The PDK used here is ASAP7 with modified .lib files: the timing, capacitance and power values were changed, while the .lef, .gds and wire RC files are unchanged. All results below are for the modified .lib, and differ from what the original PDK gives.

[src/rtl/opb_reg_pkg.sv]
// Shared types and helpers for the OPB software-register slaves.
package opb_reg_pkg;

  typedef enum logic [1:0] {IDLE = 2'd0, ACK = 2'd1, HOLD = 2'd2} state_t;

  localparam int OFF_DATA   = 0;
  localparam int OFF_STATUS = 1;

  // OPB numbers bits from the MSB (bit 0); user side numbers from the LSB.
  function automatic logic [31:0] bit_rev_in(input logic [0:31] d);
    logic [31:0] r;
    for (int i = 0; i < 32; i++) r[31-i] = d[i];
    return r;
  endfunction

  function automatic logic [0:31] bit_rev_out(input logic [31:0] u);
    logic [0:31] r;
    for (int i = 0; i < 32; i++) r[i] = u[31-i];
    return r;
  endfunction

  // BE[k] owns user byte [31-8k : 24-8k].
  function automatic logic [31:0] byte_merge(input logic [31:0] old_v,
                                             input logic [31:0] new_v,
                                             input logic [0:3]  be);
    logic [31:0] r;
    r = old_v;
    for (int k = 0; k < 4; k++)
      if (be[k]) r[31-8*k -: 8] = new_v[31-8*k -: 8];
    return r;
  endfunction

endpackage

[src/rtl/opb_slave_ack_fsm.sv]
// Address-window decode and IDLE/ACK/HOLD handshake for a single-word-ack OPB slave.
module opb_slave_ack_fsm
  import opb_reg_pkg::*;
#(
  parameter logic [31:0] C_BASEADDR   = 32'h0000_0000,
  parameter logic [31:0] C_HIGHADDR   = 32'h0000_00FF,
  parameter int          C_OPB_AWIDTH = 32,
  localparam int         OW           = C_OPB_AWIDTH - 2
) (
  input  logic                    i_clk,
  input  logic                    i_rst_n,
  input  logic [0:C_OPB_AWIDTH-1] i_abus,
  input  logic                    i_rnw,
  input  logic                    i_select,
  output logic                    o_start,
  output logic [OW-1:0]           o_off,
  output logic                    o_ack,
  output logic                    o_wr_stb
);

  localparam logic [C_OPB_AWIDTH-1:0] LP_BASE = C_BASEADDR[C_OPB_AWIDTH-1:0];
  localparam logic [C_OPB_AWIDTH-1:0] LP_SPAN = C_HIGHADDR[C_OPB_AWIDTH-1:0] - LP_BASE;

  state_t                  r_state, w_nxt;
  logic [C_OPB_AWIDTH-1:0] w_rel;
  logic                    w_hit;
  logic                    r_ack, r_wr_stb;
  logic                    w_unused_lsb;

  // Below-base addresses wrap to a large offset and fall outside the span.
  assign w_rel        = i_abus - LP_BASE;
  assign w_hit        = i_select && (w_rel <= LP_SPAN);
  assign w_unused_lsb = ^w_rel[1:0];

  always_ff @(posedge i_clk or negedge i_rst_n)
    if (!i_rst_n) r_state <= IDLE;
    else          r_state <= w_nxt;

  always_comb begin
    w_nxt = r_state;
    unique case (r_state)
      IDLE:    if (w_hit) w_nxt = ACK;
      ACK:     w_nxt = HOLD;
      HOLD:    if (!i_select) w_nxt = IDLE;
      default: w_nxt = IDLE;
    endcase
  end

  always_comb begin
    o_start = (r_state == IDLE) && w_hit;
    o_off   = w_rel[C_OPB_AWIDTH-1:2];
  end

  always_ff @(posedge i_clk or negedge i_rst_n)
    if (!i_rst_n) begin
      r_ack    <= 1'b0;
      r_wr_stb <= 1'b0;
    end else begin
      r_ack    <= o_start;
      r_wr_stb <= o_start && !i_rnw && (o_off == OW'(OFF_DATA));
    end

  assign o_ack    = r_ack;
  assign o_wr_stb = r_wr_stb;

endmodule

[src/rtl/opb_register_ppc2simulink.sv]
// OPB write-direction software register: PPC-written data word, update strobe, write counter.
module opb_register_ppc2simulink
  import opb_reg_pkg::*;
#(
  parameter logic [31:0] C_BASEADDR   = 32'h0000_0000,
  parameter logic [31:0] C_HIGHADDR   = 32'h0000_00FF,
  parameter int          C_OPB_AWIDTH = 32,
  parameter int          C_OPB_DWIDTH = 32,
  parameter logic [31:0] C_INIT_VALUE = 32'h0000_0000
) (
  input  logic                      OPB_Clk,
  input  logic                      OPB_Rst_n,
  input  logic [0:C_OPB_AWIDTH-1]   OPB_ABus,
  input  logic [0:C_OPB_DWIDTH/8-1] OPB_BE,
  input  logic [0:C_OPB_DWIDTH-1]   OPB_DBus,
  input  logic                      OPB_RNW,
  input  logic                      OPB_select,
  input  logic                      OPB_seqAddr,
  output logic [0:C_OPB_DWIDTH-1]   Sl_DBus,
  output logic                      Sl_xferAck,
  output logic                      Sl_errAck,
  output logic                      Sl_retry,
  output logic                      Sl_toutSup,
  output logic [31:0]               user_data_out,
  output logic                      user_data_valid
);

  localparam int OW = C_OPB_AWIDTH - 2;

  logic          w_start, w_ack, w_wr_stb, w_wr_data;
  logic [OW-1:0] w_off;
  logic [31:0]   r_data, r_rd, w_rd_mux;
  logic [15:0]   r_cnt;
  logic          w_unused;

  assign w_unused = OPB_seqAddr;

  opb_slave_ack_fsm #(
    .C_BASEADDR   (C_BASEADDR),
    .C_HIGHADDR   (C_HIGHADDR),
    .C_OPB_AWIDTH (C_OPB_AWIDTH)
  ) u_fsm (
    .i_clk    (OPB_Clk),
    .i_rst_n  (OPB_Rst_n),
    .i_abus   (OPB_ABus),
    .i_rnw    (OPB_RNW),
    .i_select (OPB_select),
    .o_start  (w_start),
    .o_off    (w_off),
    .o_ack    (w_ack),
    .o_wr_stb (w_wr_stb)
  );

  assign w_wr_data = w_start && !OPB_RNW && (w_off == OW'(OFF_DATA));

  always_comb begin
    w_rd_mux = '0;
    if (w_off == OW'(OFF_DATA))        w_rd_mux = r_data;
    else if (w_off == OW'(OFF_STATUS)) w_rd_mux = {16'h0000, r_cnt};
  end

  // Read data is captured only on the start edge, so it is nonzero only while acking.
  always_ff @(posedge OPB_Clk or negedge OPB_Rst_n)
    if (!OPB_Rst_n) begin
      r_data <= C_INIT_VALUE;
      r_cnt  <= '0;
      r_rd   <= '0;
    end else begin
      r_rd <= (w_start && OPB_RNW) ? w_rd_mux : '0;
      if (w_wr_data) begin
        r_data <= byte_merge(r_data, bit_rev_in(OPB_DBus), OPB_BE);
        r_cnt  <= r_cnt + 16'd1;
      end
    end

  assign Sl_DBus         = bit_rev_out(r_rd);
  assign Sl_xferAck      = w_ack;
  assign Sl_errAck       = 1'b0;
  assign Sl_retry        = 1'b0;
  assign Sl_toutSup      = 1'b0;
  assign user_data_out   = r_data;
  assign user_data_valid = w_wr_stb;

endmodule

[config.mk]
export PLATFORM = asap7
export DESIGN_NAME = opb_register_ppc2simulink
export DESIGN_NICKNAME = d
export VERILOG_FILES = /design/src/rtl/opb_reg_pkg.sv /design/src/rtl/opb_slave_ack_fsm.sv /design/src/rtl/opb_register_ppc2simulink.sv
export SDC_FILE = /design/constraint.sdc
export NUM_CORES = 1
export LEC_CHECK = 0
export BUFFER_PORTS_ARGS = -buffer_cell BUFx2_ASAP7_75t_R
export CAP_MARGIN = 20
export CORE_MARGIN = 2.5
export CORE_UTILIZATION = 53
export CORNER = TC
export DETAILED_ROUTE_END_ITERATION = 8
export PLACE_DENSITY = 0.89
export SLEW_MARGIN = 20
export SYNTH_ARGS = -nofsm -noshare
export SYNTH_HDL_FRONTEND = slang
export SYNTH_HIERARCHICAL = 1
export SYNTH_MINIMUM_KEEP_SIZE = 0
export SYNTH_SLANG_ARGS = --single-unit
export TC_NLDM_LIB_FILES = /design/modified/asap7sc7p5t_AO_RVT_TT_nldm_211120.lib /design/modified/asap7sc7p5t_INVBUF_RVT_TT_nldm_220122.lib /design/modified/asap7sc7p5t_OA_RVT_TT_nldm_211120.lib /design/modified/asap7sc7p5t_SIMPLE_RVT_TT_nldm_211120.lib /design/modified/asap7sc7p5t_SEQ_RVT_TT_nldm_220123.lib
[constraint.sdc]
# times in ps, capacitances in fF
create_clock -name OPB_Clk -period 340 [get_ports OPB_Clk]
set_input_delay 85 -clock OPB_Clk [delete_from_list [all_inputs] [get_ports OPB_Clk]]
set_output_delay 85 -clock OPB_Clk [all_outputs]
set_load 1 [all_outputs]
[asap7_excerpts/config.mk]
# From asap7/config.mk (excerpt)
# A value set with ?= is a default, which the design's own settings replace.
export DONT_USE_CELLS          = *x1p*_ASAP7* *xp*_ASAP7*
export DONT_USE_CELLS          += SDF* ICG*
export MIN_ROUTING_LAYER       ?= M2
export MIN_CLK_ROUTING_LAYER   ?= M4
export MAX_ROUTING_LAYER       ?= M7
[asap7_excerpts/tech.lef]
# From asap7/lef/asap7_tech_1x_201209.lef (excerpt)
LAYER M1
  TYPE ROUTING ;
  DIRECTION VERTICAL ;
  PITCH 0.036 ;
  WIDTH 0.018 ;
END M1
LAYER M2
  TYPE ROUTING ;
  DIRECTION HORIZONTAL ;
  WIDTH 0.018 ;
  PITCH 0.045 0.036 ;
END M2
LAYER M3
  TYPE ROUTING ;
  DIRECTION VERTICAL ;
  PITCH 0.036 ;
  WIDTH 0.018 ;
END M3
LAYER M4
  TYPE ROUTING ;
  DIRECTION HORIZONTAL ;
  PITCH 0.048 ;
  WIDTH 0.024 ;
END M4
LAYER M5
  TYPE ROUTING ;
  DIRECTION VERTICAL ;
  PITCH 0.048 ;
  WIDTH 0.024 ;
END M5
LAYER M6
  TYPE ROUTING ;
  DIRECTION HORIZONTAL ;
  PITCH 0.064 ;
  WIDTH 0.032 ;
END M6
LAYER M7
  TYPE ROUTING ;
  DIRECTION VERTICAL ;
  PITCH 0.064 ;
  WIDTH 0.032 ;
  TYPE ROUTING ;
  DIRECTION VERTICAL ;
END M7
# From asap7/lef/asap7sc7p5t_28_R_1x_220121a.lef (excerpt)
SITE asap7sc7p5t
  CLASS CORE ;
  SIZE 0.054 BY 0.270 ;
END asap7sc7p5t
[asap7_excerpts/setRC.tcl]
# From asap7/setRC.tcl (excerpt)
# Resistance in kohm and capacitance in fF, per um of wire. Final timing uses extracted values instead.
set_layer_rc -layer M2 -resistance 4.62311E-02 -capacitance 1.84542E-01
set_layer_rc -layer M3 -resistance 3.63251E-02 -capacitance 1.53955E-01
set_layer_rc -layer M4 -resistance 2.03083E-02 -capacitance 1.89434E-01
set_layer_rc -layer M5 -resistance 1.93005E-02 -capacitance 1.71593E-01
set_layer_rc -layer M6 -resistance 1.18619E-02 -capacitance 1.76146E-01
set_layer_rc -layer M7 -resistance 1.25311E-02 -capacitance 1.47030E-01
set_wire_rc -signal -resistance 3.23151E-02 -capacitance 1.73323E-01
set_wire_rc -clock -resistance 5.13971E-02 -capacitance 1.44549E-01
[asap7_excerpts/modified/cells.lib]
/* modified .lib: these are not the original PDK's values */
/* An excerpt, not the whole library; the values are the modified ones that the flow read. Cells:
   for some kinds of gate, the type with the most total area after synthesis of the first run. Some
   cells of the worst setup path after synthesis of the first run are included. Some of that path's
   arcs have their delay table, with only the index points near the path's slews and loads. Of an
   arc's conditions, only those that set its delay on the path are kept. Further tables are
   examples, with their first few index points only. All files have the units and conditions of the
   first. Everything else is left out. */
/* /design/modified/asap7sc7p5t_AO_RVT_TT_nldm_211120.lib (modified) */
library (asap7sc7p5t_AO_RVT_TT_nldm_211120) {
  delay_model : table_lookup;
  capacitive_load_unit (1,ff);
  leakage_power_unit : "1pW";
  time_unit : "1ps";
  voltage_unit : "1V";
  input_threshold_pct_fall : 50;
  input_threshold_pct_rise : 50;
  nom_voltage : 0.7;
  output_threshold_pct_fall : 50;
  output_threshold_pct_rise : 50;
  slew_lower_threshold_pct_fall : 10;
  slew_lower_threshold_pct_rise : 10;
  slew_upper_threshold_pct_fall : 90;
  slew_upper_threshold_pct_rise : 90;
  lu_table_template (delay_template_7x7_x1) {
    variable_1 : input_net_transition;
    variable_2 : total_output_net_capacitance;
  }
  cell (AO21x2_ASAP7_75t_R) {
    area : 0.10206;
    leakage_power () {
      value : 93.4384;
    }
    pin (Y) {
      direction : output;
      function : "(A1 * A2) + (B)";
      timing () {
        related_pin : "A1";
        timing_sense : positive_unate;
        timing_type : combinational;
        cell_rise (delay_template_7x7_x1) {
          index_1 ("5, 10, 20");
          index_2 ("1.44, 2.88");
          values ( \
            "19.0671, 22.5074", \
            "20.1443, 23.5785", \
            "22.2384, 25.6554" \
          );
        }
      }
    }
    pin (A1) {
      direction : input;
      capacitance : 0.561902;
      rise_capacitance : 0.561902;
      fall_capacitance : 0.554254;
    }
    pin (A2) {
      direction : input;
      capacitance : 0.577518;
      rise_capacitance : 0.577518;
      fall_capacitance : 0.577112;
    }
    pin (B) {
      direction : input;
      capacitance : 0.57817;
      rise_capacitance : 0.570858;
      fall_capacitance : 0.57817;
    }
  }
}
/* /design/modified/asap7sc7p5t_INVBUF_RVT_TT_nldm_220122.lib (modified) */
library (asap7sc7p5t_INVBUF_RVT_TT_nldm_211120) {
  lu_table_template (delay_template_7x7_x1) {
    variable_1 : input_net_transition;
    variable_2 : total_output_net_capacitance;
  }
  power_lut_template (power_template_7x7_x1) {
    variable_1 : input_transition_time;
    variable_2 : total_output_net_capacitance;
  }
  cell (BUFx2_ASAP7_75t_R) {
    area : 0.0729;
    leakage_power () {
      value : 69.5773;
    }
    pin (Y) {
      direction : output;
      function : "A";
      timing () {
        related_pin : "A";
        timing_sense : positive_unate;
        timing_type : combinational;
        cell_fall (delay_template_7x7_x1) {
          index_1 ("5, 10");
          index_2 ("1.44, 2.88");
          values ( \
            "14.5905, 16.999", \
            "15.9219, 18.3475" \
          );
        }
      }
    }
    pin (A) {
      direction : input;
      capacitance : 0.432766;
      rise_capacitance : 0.432766;
      fall_capacitance : 0.432726;
    }
  }
  cell (BUFx3_ASAP7_75t_R) {
    area : 0.08748;
    pin (Y) {
      direction : output;
      function : "A";
      timing () {
        related_pin : "A";
        timing_sense : positive_unate;
        timing_type : combinational;
        cell_fall (delay_template_7x7_x1) {
          index_1 ("10, 20");
          index_2 ("2.88, 5.76, 11.52");
          values ( \
            "16.2475, 19.2156, 24.487", \
            "19.1468, 22.0985, 27.2361" \
          );
        }
      }
    }
    pin (A) {
      direction : input;
      capacitance : 0.509968;
      rise_capacitance : 0.509968;
      fall_capacitance : 0.509948;
    }
  }
  cell (INVx1_ASAP7_75t_R) {
    area : 0.04374;
    leakage_power () {
      value : 25.5794;
    }
    pin (Y) {
      direction : output;
      function : "!A";
      timing () {
        related_pin : "A";
        timing_sense : negative_unate;
        timing_type : combinational;
        cell_rise (delay_template_7x7_x1) {
          index_1 ("5, 10");
          index_2 ("0.72, 1.44, 2.88");
          values ( \
            "5.45665, 7.77459, 12.3046", \
            "6.87249, 9.17656, 13.6772" \
          );
        }
      }
      internal_power () {
        related_pin : "A";
        rise_power (power_template_7x7_x1) {
          index_1 ("5, 10");
          index_2 ("0.72, 1.44");
          values ( \
            "0.0923978, 0.0948153", \
            "0.0883401, 0.0906209" \
          );
        }
      }
    }
    pin (A) {
      direction : input;
      capacitance : 0.564134;
      rise_capacitance : 0.564134;
      fall_capacitance : 0.563879;
    }
  }
}
/* /design/modified/asap7sc7p5t_OA_RVT_TT_nldm_211120.lib (modified) */
library (asap7sc7p5t_OA_RVT_TT_nldm_211120) {
  lu_table_template (delay_template_7x7_x1) {
    variable_1 : input_net_transition;
    variable_2 : total_output_net_capacitance;
  }
  cell (OAI21x1_ASAP7_75t_R) {
    area : 0.11664;
    leakage_power () {
      value : 79.8484;
    }
    pin (Y) {
      direction : output;
      function : "(!A1 * !A2) + (!B)";
      timing () {
        related_pin : "A1";
        timing_sense : negative_unate;
        timing_type : combinational;
        cell_rise (delay_template_7x7_x1) {
          index_1 ("5, 10, 20");
          index_2 ("0.72, 1.44");
          values ( \
            "9.7117, 12.3905", \
            "11.1377, 13.8434", \
            "14.0955, 16.9416" \
          );
        }
      }
    }
    pin (A1) {
      direction : input;
      capacitance : 1.346;
      rise_capacitance : 1.346;
      fall_capacitance : 1.32743;
    }
    pin (A2) {
      direction : input;
      capacitance : 1.15252;
      rise_capacitance : 1.15252;
      fall_capacitance : 1.15243;
    }
    pin (B) {
      direction : input;
      capacitance : 1.51333;
      rise_capacitance : 1.51075;
      fall_capacitance : 1.51333;
    }
  }
}
/* /design/modified/asap7sc7p5t_SIMPLE_RVT_TT_nldm_211120.lib (modified) */
library (asap7sc7p5t_SIMPLE_RVT_TT_nldm_211120) {
  lu_table_template (delay_template_7x7_x1) {
    variable_1 : input_net_transition;
    variable_2 : total_output_net_capacitance;
  }
  power_lut_template (power_template_7x7_x1) {
    variable_1 : input_transition_time;
    variable_2 : total_output_net_capacitance;
  }
  cell (AND5x1_ASAP7_75t_R) {
    area : 0.11664;
    leakage_power () {
      value : 45.2425;
    }
    pin (Y) {
      direction : output;
      function : "(A * B * C * D * E)";
      timing () {
        related_pin : "A";
        timing_sense : positive_unate;
        timing_type : combinational;
        cell_rise (delay_template_7x7_x1) {
          index_1 ("5, 10");
          index_2 ("5.76, 11.52");
          values ( \
            "34.1397, 48.7296", \
            "34.8278, 49.4091" \
          );
        }
      }
      internal_power () {
        related_pin : "E";
        rise_power (power_template_7x7_x1) {
          index_1 ("5, 10, 20");
          index_2 ("5.76, 11.52");
          values ( \
            "0.0601323, 0.0615841", \
            "0.0592301, 0.0606923", \
            "0.0578188, 0.0593616" \
          );
        }
      }
    }
    pin (A) {
      direction : input;
      capacitance : 0.4536;
      rise_capacitance : 0.451918;
      fall_capacitance : 0.4536;
    }
    pin (B) {
      direction : input;
      capacitance : 0.411543;
      rise_capacitance : 0.411543;
      fall_capacitance : 0.402142;
    }
    pin (C) {
      direction : input;
      capacitance : 0.410726;
      rise_capacitance : 0.410726;
      fall_capacitance : 0.4003;
    }
    pin (D) {
      direction : input;
      capacitance : 0.411992;
      rise_capacitance : 0.411992;
      fall_capacitance : 0.400635;
    }
    pin (E) {
      direction : input;
      capacitance : 0.444421;
      rise_capacitance : 0.444421;
      fall_capacitance : 0.432181;
    }
  }
  cell (NAND2x1_ASAP7_75t_R) {
    area : 0.08748;
    leakage_power () {
      value : 63.8648;
    }
    pin (Y) {
      direction : output;
      function : "(!A) + (!B)";
      timing () {
        related_pin : "A";
        timing_sense : negative_unate;
        timing_type : combinational;
        cell_rise (delay_template_7x7_x1) {
          index_1 ("5, 10, 20");
          index_2 ("0.72, 1.44");
          values ( \
            "6.4338, 8.27161", \
            "7.49735, 9.39548", \
            "9.76543, 11.6278" \
          );
        }
      }
    }
    pin (A) {
      direction : input;
      capacitance : 1.01989;
      rise_capacitance : 1.01989;
      fall_capacitance : 0.98259;
    }
    pin (B) {
      direction : input;
      capacitance : 1.02004;
      rise_capacitance : 1.01851;
      fall_capacitance : 1.02004;
    }
  }
  cell (NOR2x1_ASAP7_75t_R) {
    area : 0.08748;
    leakage_power () {
      value : 30.3632;
    }
    pin (Y) {
      direction : output;
      function : "(!A * !B)";
      timing () {
        related_pin : "A";
        timing_sense : negative_unate;
        timing_type : combinational;
        cell_rise (delay_template_7x7_x1) {
          index_1 ("5, 10, 20");
          index_2 ("0.72, 1.44");
          values ( \
            "6.07748, 7.91469", \
            "7.06208, 8.91379", \
            "8.62534, 10.6858" \
          );
        }
      }
    }
    pin (A) {
      direction : input;
      capacitance : 0.86117;
      rise_capacitance : 0.828819;
      fall_capacitance : 0.86117;
    }
    pin (B) {
      direction : input;
      capacitance : 0.874775;
      rise_capacitance : 0.874775;
      fall_capacitance : 0.872651;
    }
  }
  cell (OR4x1_ASAP7_75t_R) {
    area : 0.10206;
    leakage_power () {
      value : 45.3017;
    }
    pin (Y) {
      direction : output;
      function : "(A) + (B) + (C) + (D)";
      timing () {
        related_pin : "D";
        timing_sense : positive_unate;
        timing_type : combinational;
        cell_fall (delay_template_7x7_x1) {
          index_1 ("5, 10");
          index_2 ("0.72, 1.44, 2.88");
          values ( \
            "27.1388, 30.1512, 35.0343", \
            "27.8866, 30.8897, 35.7721" \
          );
        }
      }
    }
    pin (A) {
      direction : input;
      capacitance : 0.506749;
      rise_capacitance : 0.506749;
      fall_capacitance : 0.503623;
    }
    pin (B) {
      direction : input;
      capacitance : 0.469077;
      rise_capacitance : 0.459913;
      fall_capacitance : 0.469077;
    }
    pin (C) {
      direction : input;
      capacitance : 0.46561;
      rise_capacitance : 0.456475;
      fall_capacitance : 0.46561;
    }
    pin (D) {
      direction : input;
      capacitance : 0.482147;
      rise_capacitance : 0.471573;
      fall_capacitance : 0.482147;
    }
  }
  cell (OR5x1_ASAP7_75t_R) {
    area : 0.11664;
    pin (Y) {
      direction : output;
      function : "(A) + (B) + (C) + (D) + (E)";
      timing () {
        related_pin : "D";
        timing_sense : positive_unate;
        timing_type : combinational;
        cell_fall (delay_template_7x7_x1) {
          index_1 ("5, 10, 20");
          index_2 ("0.72, 1.44");
          values ( \
            "33.0712, 36.4165", \
            "33.9112, 37.2735", \
            "35.4066, 38.7557" \
          );
        }
      }
      timing () {
        related_pin : "E";
        timing_sense : positive_unate;
        timing_type : combinational;
        cell_fall (delay_template_7x7_x1) {
          index_1 ("5, 10");
          index_2 ("0.72, 1.44, 2.88");
          values ( \
            "33.6169, 36.9895, 42.3501", \
            "34.4323, 37.7777, 43.1693" \
          );
        }
      }
    }
    pin (A) {
      direction : input;
      capacitance : 0.439162;
      rise_capacitance : 0.439162;
      fall_capacitance : 0.438002;
    }
    pin (B) {
      direction : input;
      capacitance : 0.399217;
      rise_capacitance : 0.389433;
      fall_capacitance : 0.399217;
    }
    pin (C) {
      direction : input;
      capacitance : 0.397805;
      rise_capacitance : 0.38774;
      fall_capacitance : 0.397805;
    }
    pin (D) {
      direction : input;
      capacitance : 0.398341;
      rise_capacitance : 0.388485;
      fall_capacitance : 0.398341;
    }
    pin (E) {
      direction : input;
      capacitance : 0.430052;
      rise_capacitance : 0.419483;
      fall_capacitance : 0.430052;
    }
  }
  cell (TIEHIx1_ASAP7_75t_R) {
    area : 0.04374;
    leakage_power () {
      value : 0.648856;
    }
    pin (H) {
      direction : output;
      function : "1";
    }
  }
  cell (XNOR2x2_ASAP7_75t_R) {
    area : 0.16038;
    leakage_power () {
      value : 85.1533;
    }
    pin (Y) {
      direction : output;
      function : "(A * B) + (!A * !B)";
      timing () {
        related_pin : "B";
        timing_sense : negative_unate;
        timing_type : combinational;
        when : "!A";
        cell_rise (delay_template_7x7_x1) {
          index_1 ("10, 20");
          index_2 ("1.44, 2.88, 5.76");
          values ( \
            "20.2214, 22.4521, 26.5375", \
            "22.2511, 24.4986, 28.585" \
          );
        }
      }
    }
    pin (A) {
      direction : input;
      capacitance : 1.07965;
      rise_capacitance : 1.07492;
      fall_capacitance : 1.07965;
    }
    pin (B) {
      direction : input;
      capacitance : 1.04379;
      rise_capacitance : 1.04379;
      fall_capacitance : 0.927705;
    }
  }
}
/* /design/modified/asap7sc7p5t_SEQ_RVT_TT_nldm_220123.lib (modified) */
library (asap7sc7p5t_SEQ_RVT_TT_nldm_220123) {
  lu_table_template (delay_template_7x7) {
    variable_1 : input_net_transition;
    variable_2 : total_output_net_capacitance;
  }
  power_lut_template (passive_power_template_7x1) {
    variable_1 : input_transition_time;
  }
  cell (DFFASRHQNx1_ASAP7_75t_R) {
    area : 0.37908;
    leakage_power () {
      value : 147.163;
    }
    pin (QN) {
      direction : output;
      function : "IQN";
      timing () {
        related_pin : "CLK";
        timing_sense : non_unate;
        timing_type : rising_edge;
        cell_rise (delay_template_7x7) {
          index_1 ("5, 10, 20");
          index_2 ("0.72, 1.44");
          values ( \
            "29.233, 32.1894", \
            "30.2161, 33.1715", \
            "32.1287, 35.0939" \
          );
        }
      }
    }
    pin (CLK) {
      direction : input;
      capacitance : 0.523076;
      rise_capacitance : 0.523076;
      fall_capacitance : 0.521038;
      internal_power () {
        when : "(!D * !RESETN * !SETN * !QN)";
        rise_power (passive_power_template_7x1) {
          index_1 ("5, 10, 20");
          values ( \
            "0.232302, 0.229774, 0.225528" \
          );
        }
      }
    }
    pin (D) {
      direction : input;
      capacitance : 0.634697;
      rise_capacitance : 0.634697;
      fall_capacitance : 0.631393;
    }
    pin (RESETN) {
      direction : input;
      capacitance : 0.835963;
      rise_capacitance : 0.835963;
      fall_capacitance : 0.833176;
    }
    pin (SETN) {
      direction : input;
      capacitance : 1.21978;
      rise_capacitance : 1.21728;
      fall_capacitance : 1.21978;
    }
    ff (IQN,IQNN) {
      clear : "!SETN";
      clocked_on : "CLK";
      next_state : "!D";
      preset : "!RESETN";
    }
  }
}
Results with the modified .lib:
# == Word-level counts from Yosys, hierarchy flattened ==
# Cells that the tools add are included.
# totals
mem_bits_rw,0
ff_bits,84
out_inout_bits,69
mem_count,0
mem_bits_ro,0
latch_bits,0
# op_classes
bitwise_logic,0
n_mux,6
n_eq_ne,5
mul,0
n_reduce_logical,13
magnitude_cmp,1
shift,0
addsub,1
n_div,0
# op_table
cell,count
32-bit 2-to-1 mux,2
"32-bit by 8-bit <= comparator with 1-bit output, second input constant",1
"30-bit by 1-bit == test with 1-bit output, second input constant",1
30-bit zero test,1
"16-bit by 1-bit adder with 16-bit output, second input constant",1
16-bit 2-to-1 mux,1
2-bit AND reduction,5
2-bit case mux with 3 select lines,1
1-bit logical AND,5
2-bit 2-to-1 mux,2
"2-bit by 1-bit == test with 1-bit output, second input constant",1
"2-bit == test, second input constant",1
2-bit zero test,1
"2-bit by 1-bit != test with 1-bit output, second input constant",1
"2-bit != test, second input constant",1
1-bit zero test,1

# == Logic depth before layout (Yosys ltp) ==
# Gate-level depths: netlist of the first run.
# logic_depth
depth_word,6
depth_mapped,9
ltp_nobuf,7

# == Modules after synthesis ==
# Netlist of the first run, hierarchy kept.
# by_module_without_submodules
module,cells_each,seq_area_each_um2,n_inst,area_each_um2
opb_register_ppc2simulink,382,30.326,1,55.579
opb_slave_ack_fsm,62,1.516,1,5.992

# == Worst setup path before layout of the first run ==
# Ideal clock, no wire load.
# synth_path
path_type,in2reg
start,input port OPB_ABus[17] (netlist name)
end,register r_cnt[3]
required_ps,329.5
setup_slack_ps,64.9
setup_time_ps,10.5
n_path_buf,2
path_stages,7
arrival_time_ps,264.6
path_cell_list,BUFx2 -> OR4x1 -> OR5x1 -> OR4x1 -> BUFx3 -> OR5x1 -> XNOR2x2
# synth_via
elab_chain_len,5
word_cells_on_any_way,6
cone_classes,order compare (1); reduce/logical (5)
# synth_rtl
element,line,rtl
"start, declared",opb_register_ppc2simulink.sv:13,"input logic [0:C_OPB_AWIDTH-1] OPB_ABus,"
32-bit by 8-bit <= comparator with 1-bit output,opb_slave_ack_fsm.sv:32,assign w_hit = i_select && (w_rel <= LP_SPAN);
1-bit logical AND,opb_slave_ack_fsm.sv:32,
1-bit logical AND,opb_slave_ack_fsm.sv:50,o_start = (r_state == IDLE) && w_hit;
1-bit logical AND,opb_register_ppc2simulink.sv:54,assign w_wr_data = w_start && !OPB_RNW && (w_off == OW'(OFF_DATA));
1-bit logical AND (*),opb_register_ppc2simulink.sv:54,
"end signal, assigned",opb_register_ppc2simulink.sv:72,r_cnt <= r_cnt + 16'd1;
"end, declared",opb_register_ppc2simulink.sv:33,logic [15:0] r_cnt;
# Mark *: on every way between the ends. The rest lies on a longest branch, timed or not.
# A chain may end at the register's enable or synchronous reset.

# == Final worst setup path of the first run ==
# layout_path
start,input port OPB_ABus[17] (netlist name)
end,register r_data[9] (netlist: user_data_out[9])
# layout_via
elab_chain_len,6
word_cells_on_any_way,7
cone_classes,order compare (1); reduce/logical (6)
# layout_rtl
element,line,rtl
32-bit by 8-bit <= comparator with 1-bit output,opb_slave_ack_fsm.sv:32,
1-bit logical AND,opb_slave_ack_fsm.sv:32,
1-bit logical AND,opb_slave_ack_fsm.sv:50,
1-bit logical AND,opb_register_ppc2simulink.sv:54,
1-bit logical AND (*),opb_register_ppc2simulink.sv:54,
2-bit AND reduction (no line) (*),n/a,
"end signal, assigned",opb_register_ppc2simulink.sv:71,"r_data <= byte_merge(r_data, bit_rev_in(OPB_DBus), OPB_BE);"
"end, declared",opb_register_ppc2simulink.sv:32,"logic [31:0] r_data, r_rd, w_rd_mux;"
# Marks and branches as above.

# == Cells and area after synthesis of the first run, for the excerpt's cell types ==
# synth_cell_usage
cell,count,area_um2
DFFASRHQNx1,84,31.843
INVx1,95,4.155
AND5x1,34,3.966
BUFx2,53,3.864
AO21x2,32,3.266
NOR2x1,36,3.149
XNOR2x2,14,2.245
OR4x1,20,2.041
OR5x1,5,0.583
BUFx3,6,0.525
OAI21x1,2,0.233
NAND2x1,1,0.087
TIEHIx1,2,0.087
types not in the excerpt (9),60,5.526
all cells,444,61.571

# == Slew, load and delay along the worst setup path after synthesis of the first run ==
# Ideal clock, no wire load.
# synth_path_start
path_type,in2reg
input_arrival_ps,85.0
# synth_arcs
cell,pins,edges,in_slew_ps,load_cap_fF,cell_delay_ps
BUFx2,A to Y,fall to fall,0.0,0.48,11.7
OR4x1,D to Y,fall to fall,5.2,0.43,26.0
OR5x1,E to Y,fall to fall,8.8,1.60,38.2
OR4x1,B to Y,fall to fall,16.8,1.38,30.0
BUFx3,A to Y,fall to fall,13.9,4.48,19.0
OR5x1,D to Y,fall to fall,11.7,0.93,35.1
XNOR2x2,B to Y,fall to rise,13.1,0.63,19.6
# synth_capture
arrival_time_ps,264.6
required_ps,329.5
setup_slack_ps,64.9

Results with the modified .lib:
==> results of run 1 <==
[worst max-delay path, stage by stage]
cell and delay, ps:
BUFx2 13, OR4x1 27, OR5x1 39, OR4x1 27, BUFx3 24, OR3x1 42, AO21x2 31
[layer usage]
layer,wire (um),vias to the layer above,track usage (%),share of wire (%)
M1,-,1692,-,-
M2,450,2435,13.3,30
M3,673,392,13.2,44
M4,271,98,5.40,18
M5,121,4,3.74,8.0
M6,0,0,0,0
M7,0,-,0,0
[through the flow]
step	util (%)	hold WS [ps]	cell area, um2
3_3_place_gp	65.5	31.3	73.8
5_1_grt	66.9	30.8	75.3
4_1_cts	66.9	29.8	75.3
2_1_floorplan	-	30.9	65.2
6_report	66.9	29.9	75.3
3_5_place_dp	65.5	31.5	73.8
[flip-flops by register name, indices dropped and copies added, names as in the netlist]
register,cells
Sl_DBus,32
r_cnt,16
u_fsm/o_ack,1
u_fsm/o_wr_stb,1
u_fsm/r_state,2
user_data_out,32
[where the power goes]
| group | switching [mW] | internal [mW] |
|---|---|---|
| combinational | 0.0251 | 0.0109 |
| clock | 0.106 | 0.0560 |
| sequential | 0.000000000722 | 0.136 |
[path summary, 6_finish.rpt]
kind	startpoint	endpoint	depth (start not counted)
worst max register to register	r_cnt[0]	r_cnt[14]	5
worst min register to register	user_data_out[17]	Sl_DBus[14]	1
min in group asynchronous	OPB_Rst_n	Sl_DBus[30]	1
worst max-delay path	OPB_ABus[17]	user_data_out[9]	7
worst min-delay path	user_data_out[17]	Sl_DBus[14]	1
max in group asynchronous	OPB_Rst_n	Sl_DBus[9]	2
[cell type report]
type	instances	area share [%]
tap	78	3.02
timing repair buffer	142	14.1
clock inverter	5	0.542
sequential	84	42.3
tie	87	5.05
clock buffer	11	1.53
multi-input combinational	203	28.0
inverter	95	5.52
[logic make-up after synthesis]
logic type	Yosys count
XOR/XNOR	15
other	3
flip-flops	84
AO/OA/AOI/OAI	50
buffers and inverters	154
AND/OR/NAND/NOR	138
[cell usage after synthesis, types with 6 or more instances]
library cell	instances	share of area [%]
INVx1	95	6.7
AND3x1	17	2.4
BUFx3	6	0.85
BUFx2	53	6.3
NOR2x1	36	5.1
OR4x1	20	3.3
AO21x1	16	2.3
OR3x1	14	2.0
AND5x1	34	6.4
XNOR2x2	14	3.6
AO21x2	32	5.3
DFFASRHQNx1	84	52
==> impl_metrics.ini, run 1 <==
[critical_path]
critPathArrivalTime_ps = 295
crit_fanout = 21
end_kind = register
path_class = input port to register
cp.required_ps = 383
startpoint_type = input port
reg2reg_slack_ps = 124

[clocking]
h-tree-depth = 3
clkTransAtPathRegs_ps = 21
postCtsSetupRepairBufs = 0
cts_buffers = 9
insertion_delay_ps = 49
cts_resized = 0
cts_tree = done
clkSinkCount = 84
clock_path_buffers = 2
root_buffer = BUFx4
cts_hold_buffers = 0

[synthesis]
synth.distinct_cells = 22
async_flop_share_pct = 100
avgSynthCellArea_um2 = 0.139
synthAdderAreaFrac_pct = 0
synth_compound_area_share_pct = 7.96
ys_warn_count = 33
synth_xor_area_share_pct = 3.93
synth_comb_area_leader = simple AND/OR/NAND/NOR gates
synthCells = 444
yosys.area_share.simple_pct = 22.3
synth_seq_cells = 84
synth_seq_area_share_pct = 51.7
synth_top_flop_cell = DFFASRHQNx1
netlist_area_um2 = 61.6

[global_routing]
grt.overflow.total = 0
grt_pass1_wl_mm = 2.27
grt_max_degree = 38
first_global_vias = 4373
grt_util_all_layers_pct = 7.18

[floorplan]
rows = 39
coreArea_um2 = 113
initial_core_util_pct = 54.7
dieArea_um2 = 249
die_h_um = 15.8
die_x_um = 15.8
ioPinCount = 142

[drt]
wl_per_cell_um = 2.15
ant_nets = 0
dr.pass1.iters = 4
vias = 4621
vias_per_cell = 6.55
finalWirelength_mm = 1.52
drc = 0
drt_iter0_drc = 160

[run]
drv_cap = 0

[power_and_ir_drop]
power_leakage_nw = 27.6
ir_drop_v = 0.00215
power_mw = 0.334
power_density_nw_per_um2 = 4440

[layout]
final_cell_mix = BUFx2, INVx1, DFFASRHQNx1, TIEHIx1, NOR2x1
seqCellArea_um2 = 31.8
layout_commonest_cell = BUFx2
area_growth_pct = 22.3
stdcell_count = 705
diodes = 0
drive_gt1_share_pct = 34.0
fill_cells = 546
nNetsFinal = 695
multi_input_area_um2 = 21.1

[sta]
hold_viol = 0
worstMarginPinSlew_ps = 144
relSlewSlack_pct = 54.9
rsz0062_at_grt = false
period_share_pct = 74.0
setup_viol_count_final = 0
max_freq_mhz = 3970
fin_setup_tns_ps = 0
fin_ws_ps = 88.4
finalMaxSlewViolations = 0
fin_crit_ps = 252
finalClockSkew_ps = 3.89

[placement]
place_congestion = 0.585
placedCellCount = 689
dp_hpwl_mm = 1.22
portBuffers = 135
pre_cts_ws_ps = 43.0

[run_status]
status = finished, final reports clean

[min_path]
hold_path.class = register to register
No activity file was read; power rests on OpenSTA's default activity.
==> run 2: changes to the inputs <==
==> constraint.sdc (replaced) <==
# times in ps, capacitances in fF
create_clock -name OPB_Clk -period 240 [get_ports OPB_Clk]
set_input_delay 60 -clock OPB_Clk [delete_from_list [all_inputs] [get_ports OPB_Clk]]
set_output_delay 60 -clock OPB_Clk [all_outputs]
set_load 1 [all_outputs]
Results with the modified .lib:
==> run 2 against run 1 <==
Against the previous run:
- design area is 3.1% higher
- sequential share of layout area is 1.3 points lower
- via count is 1.0% higher
- non-clock buffer count is 24 higher
- hold slack worse by 11 ps
- worst setup slack worse by 56 ps
- critical endpoint is now r_cnt[11]
==> impl_metrics.ini, run 2 (synthesized netlist as in run 1, its figures left out) <==
[floorplan]
die_x_um = 15.8
coreArea_um2 = 113
dieArea_um2 = 249
ioPinCount = 142
die_h_um = 15.8
rows = 39
initial_core_util_pct = 54.7

[critical_path]
critPathArrivalTime_ps = 246
r2r-end = r_cnt[14]
startpoint_type = input port
cp.required_ps = 278
crit_fanout = 16
reg2reg_slack_ps = 36
setup.worst_path.start = OPB_ABus[1]
ff2ff_path_depth = 5
end_kind = register
r2r_start = r_cnt[1]
path_class = input port to register

[sta]
hold_viol = 0
worstMarginPinSlew_ps = 75.5
finalClockSkew_ps = 3.23
relSlewSlack_pct = 76.4
finalMaxSlewViolations = 0
period_share_pct = 86.6
whs_ps = 19.2
rsz0062_at_grt = false
fin_crit_ps = 208
max_freq_mhz = 4810
setup_viol_count_final = 0

[clocking]
clock_path_buffers = 2
insertion_delay_ps = 49
postCtsSetupRepairBufs = 0
h-tree-depth = 3
cts_hold_buffers = 0
cts_tree = done
clkTransAtPathRegs_ps = 23
root_buffer = BUFx4
cts_resized = 0
clkSinkCount = 84
cts_buffers = 9

[layout]
final_cell_mix = BUFx2, INVx1, DFFASRHQNx1, TIEHIx1, NOR2x1
final_area_um2 = 77.6
area_growth_pct = 26.1
nNetsFinal = 719
drive_gt1_share_pct = 36.4
stdcell_count = 729
diodes = 0
layout_commonest_cell = BUFx2

[global_routing]
grt_util_all_layers_pct = 7.28
grt_pass1_wl_mm = 2.30
grt.overflow.total = 0
grt_max_degree = 32
first_global_vias = 4473

[placement]
place_congestion = 0.572
placedCellCount = 713
place_area_um2 = 76.1
dp_hpwl_mm = 1.27
portBuffers = 135

[power_and_ir_drop]
power_density_nw_per_um2 = 6080
ir_drop_v = 0.00361
power_leakage_nw = 30.2

[run_status]
status = finished, final reports clean

[drt]
dr.pass1.iters = 4
drc = 0
vias = 4667
finalWirelength_mm = 1.53
ant_nets = 0
wl_per_cell_um = 2.10
vias_per_cell = 6.40
drt_iter0_drc = 169

[min_path]
hold_path.class = input port to asynchronous set/reset pin

[run]
drv_cap = 0
run 2: power breakdown:
part           total (mW)  switching (mW)  internal [mW]
combinational      0.0531          0.0359         0.0171
clock               0.225           0.158         0.0679
sequential          0.193   0.00000000104          0.193
total               0.472           0.194          0.278
run 2: per-stage QoR:
| step | setup WS [ps] | TNS [ps] | util, % | power, mW |
|---|---|---|---|---|
| floorplan | -1.30 | -44.1 | - | 0.226 |
| global placement | -11.6 | -366 | 67.6 | 0.251 |
| detailed placement | -13.6 | -465 | 67.6 | 0.252 |
| CTS | 35.9 | 0 | 68.9 | 0.472 |
| global route | 30.5 | 0 | 68.9 | 0.489 |
| finish | 32.3 | 0 | 68.9 | 0.472 |
run 2: worst max path at each step:
| stage | to | slack [ps] | depth (start not counted) |
|---|---|---|---|
| after floorplan | user_data_out[0] | -1 | 8 |
| after global placement | r_cnt[15] | -12 | 8 |
| after detailed placement | r_cnt[14] | -14 | 8 |
| after CTS | r_cnt[14] | 36 | 8 |
| after global routing | r_cnt[14] | 31 | 5 |
| final | r_cnt[11] | 32 | 8 |
run 2: cell type report:
cell class,count,area (um2)
clock buffer,9,0.919
clock inverter,7,0.612
fill,549,35.0
inverter,95,4.16
multi-input combinational,203,21.1
sequential,84,31.8
tap,78,2.27
tie,87,3.81
timing repair buffer,166,13.0
run 2: routing by layer:
metal / wire [um] / share of wire (%) / vias to the layer above / global-route usage (%)
M1: - / - / 1741 / -
M4: 292 / 19 / 95 / 6.17
M5: 97 / 6.3 / 6 / 2.80
M3: 696 / 46 / 406 / 13.8
M2: 435 / 28 / 2417 / 13.2
M6: 0 / 0 / 2 / 0
M7: 6 / 0.39 / - / 0.253
run 2: critical path, cell delays in order:
cell and delay [ps]:
BUFx2 13, OR4x1 28, OR4x1 29, OR4x1 30, BUFx6f 19, BUFx6f 16, OR4x1 28, XNOR2x2 20
==> run 3: changes to the inputs <==
==> constraint.sdc (replaced) <==
# times in ps, capacitances in fF
create_clock -name OPB_Clk -period 210 [get_ports OPB_Clk]
set_input_delay 52.5 -clock OPB_Clk [delete_from_list [all_inputs] [get_ports OPB_Clk]]
set_output_delay 52.5 -clock OPB_Clk [all_outputs]
set_load 1 [all_outputs]
Results with the modified .lib:
==> run 3 against run 2 <==
Against the previous run:
- routed wire length up 2.0%
- clock skew up 0.70 ps
- non-clock buffer count unchanged
- critical endpoint is now r_cnt[14]
- largest cell class unchanged
==> impl_metrics.ini, run 3 (synthesized netlist as in run 1, its figures left out) <==
[drt]
route.m4.wl_um = 303
ant_nets = 0
finalWirelength_mm = 1.56
vias_per_cell = 6.51
vias = 4749
dr.pass1.iters = 4
wl_per_cell_um = 2.14
wl_m2_um = 457
wl_m3_um = 705
drc = 0
drt_iter0_drc = 128

[sta]
hold_viol = 0
max_freq_mhz = 4910
setup_viol_count_final = 0
worstMarginPinSlew_ps = 79.3
period_share_pct = 97.0
finalMaxSlewViolations = 0
fin_crit_ps = 204
finalClockSkew_ps = 3.93
rsz0062_at_grt = false
relSlewSlack_pct = 75.2
fin_ws_ps = 6.38
fin_setup_tns_ps = 0
whs_ps = 19.1

[global_routing]
first_global_vias = 4550
grt.m2_usage_pct = 14.0
busiest_layer = M3
grt_use_m3_pct = 14.1
grt.overflow.total = 0
grt_pass1_wl_mm = 2.36
grt_max_degree = 32
grt_util_m4_pct = 6.11
grt_util_all_layers_pct = 7.47

[critical_path]
endpoint = r_cnt[14]
critPathArrivalTime_ps = 242
startpoint_type = register
r2r_start = r_cnt[1]
setup.worst_path.start = r_cnt[1]
cp.required_ps = 249
end_kind = register
reg2reg_slack_ps = 6
path_class = register to register
ff2ff_path_depth = 5
r2r-end = r_cnt[14]
crit_fanout = 5

[floorplan]
ioPinCount = 142
dieArea_um2 = 249
coreArea_um2 = 113
die_x_um = 15.8
die_h_um = 15.8
rows = 39
initial_core_util_pct = 54.7

[clocking]
root_buffer = BUFx4
clkSinkCount = 84
cts_resized = 0
cts_hold_buffers = 0
insertion_delay_ps = 50
clock_path_buffers = 2
cts_buffers = 9
clkTransAtPathRegs_ps = 22
h-tree-depth = 3
postCtsSetupRepairBufs = 0
cts_tree = done

[power_and_ir_drop]
p_sw_mw = 0.215
swShare_pct = 40.5
power_leakage_nw = 30.6
power_density_nw_per_um2 = 6770
power_mw = 0.530
ir_drop_v = 0.00470
clkPwrFrac_pct = 46.6
share_seq_of_total_power_pct = 41.7
p_comb_share_pct = 11.7
p_int_mw = 0.315

[layout]
stdcell_count = 729
seqCellArea_um2 = 31.8
drive_gt1_share_pct = 37.9
fin_util_pct = 69.6
final_area_um2 = 78.3
layout_commonest_cell = BUFx2
area_growth_pct = 27.2
nNetsFinal = 719
final_cell_mix = BUFx2, INVx1, DFFASRHQNx1, TIEHIx1, AND5x1
diodes = 0
multi_input_area_um2 = 21.6
fill_cells = 593

[min_path]
hold_path.class = input port to asynchronous set/reset pin

[placement]
placedCellCount = 713
pre_cts_ws_ps = -39.6
portBuffers = 135
place_congestion = 0.573
dp_hpwl_mm = 1.27
place_area_um2 = 76.9

[run_status]
status = finished, final reports clean

[run]
drv_cap = 0
run 3: changes by cell type in the layout (fill, tap and decap cells not counted), moves of 2 or more:
cell and delta:
INVx2 +3, NOR2x1 -10, NOR2x2 +10, BUFx6f +4
INVx4 -2, BUFx3 -4
run 3: how the worst min path moves through the flow:
stage                        endpoint  slack [ps]  depth (start not counted)
floorplan                  Sl_DBus[0]          31                          1
global placement          Sl_DBus[15]          31                          1
detailed placement        Sl_DBus[15]          32                          1
CTS                 user_data_out[10]          19                          1
global route        user_data_out[10]          19                          1
finish               user_data_out[9]          19                          1
run 3: power by group through the flow:
| stage | logic, mW | registers, mW | clock network (mW) |
|---|---|---|---|
| detailed placement | 0.0608 | 0.228 | 0 |
| global placement | 0.0595 | 0.228 | 0 |
| CTS | 0.0609 | 0.221 | 0.248 |
| global route | 0.0660 | 0.221 | 0.262 |
| floorplan | 0.0318 | 0.228 | 0 |
| finish | 0.0621 | 0.221 | 0.247 |
run 3: critical path, stage by stage, from the launching register on:
cell and delay (ps):
DFFASRHQNx1 40, OR4x1 32, OR5x1 46, OR3x1 25
OR5x1 39, XNOR2x1 10
run 3: layout make-up:
| class | count | share of cell area, % |
|---|---|---|
| timing repair buffer | 166 | 16.8 |
| tap | 78 | 2.90 |
| tie | 87 | 4.86 |
| sequential | 84 | 40.7 |
| inverter | 95 | 5.31 |
| clock inverter | 7 | 0.633 |
| multi-input combinational | 203 | 27.6 |
| clock buffer | 9 | 1.17 |
run 3: metal layers:
layer | up-vias | share of wire [%]
M7 | - | 0
M6 | 2 | 0
M5 | 2 | 5.9
M4 | 77 | 19
M3 | 426 | 45
M2 | 2503 | 29
M1 | 1739 | -
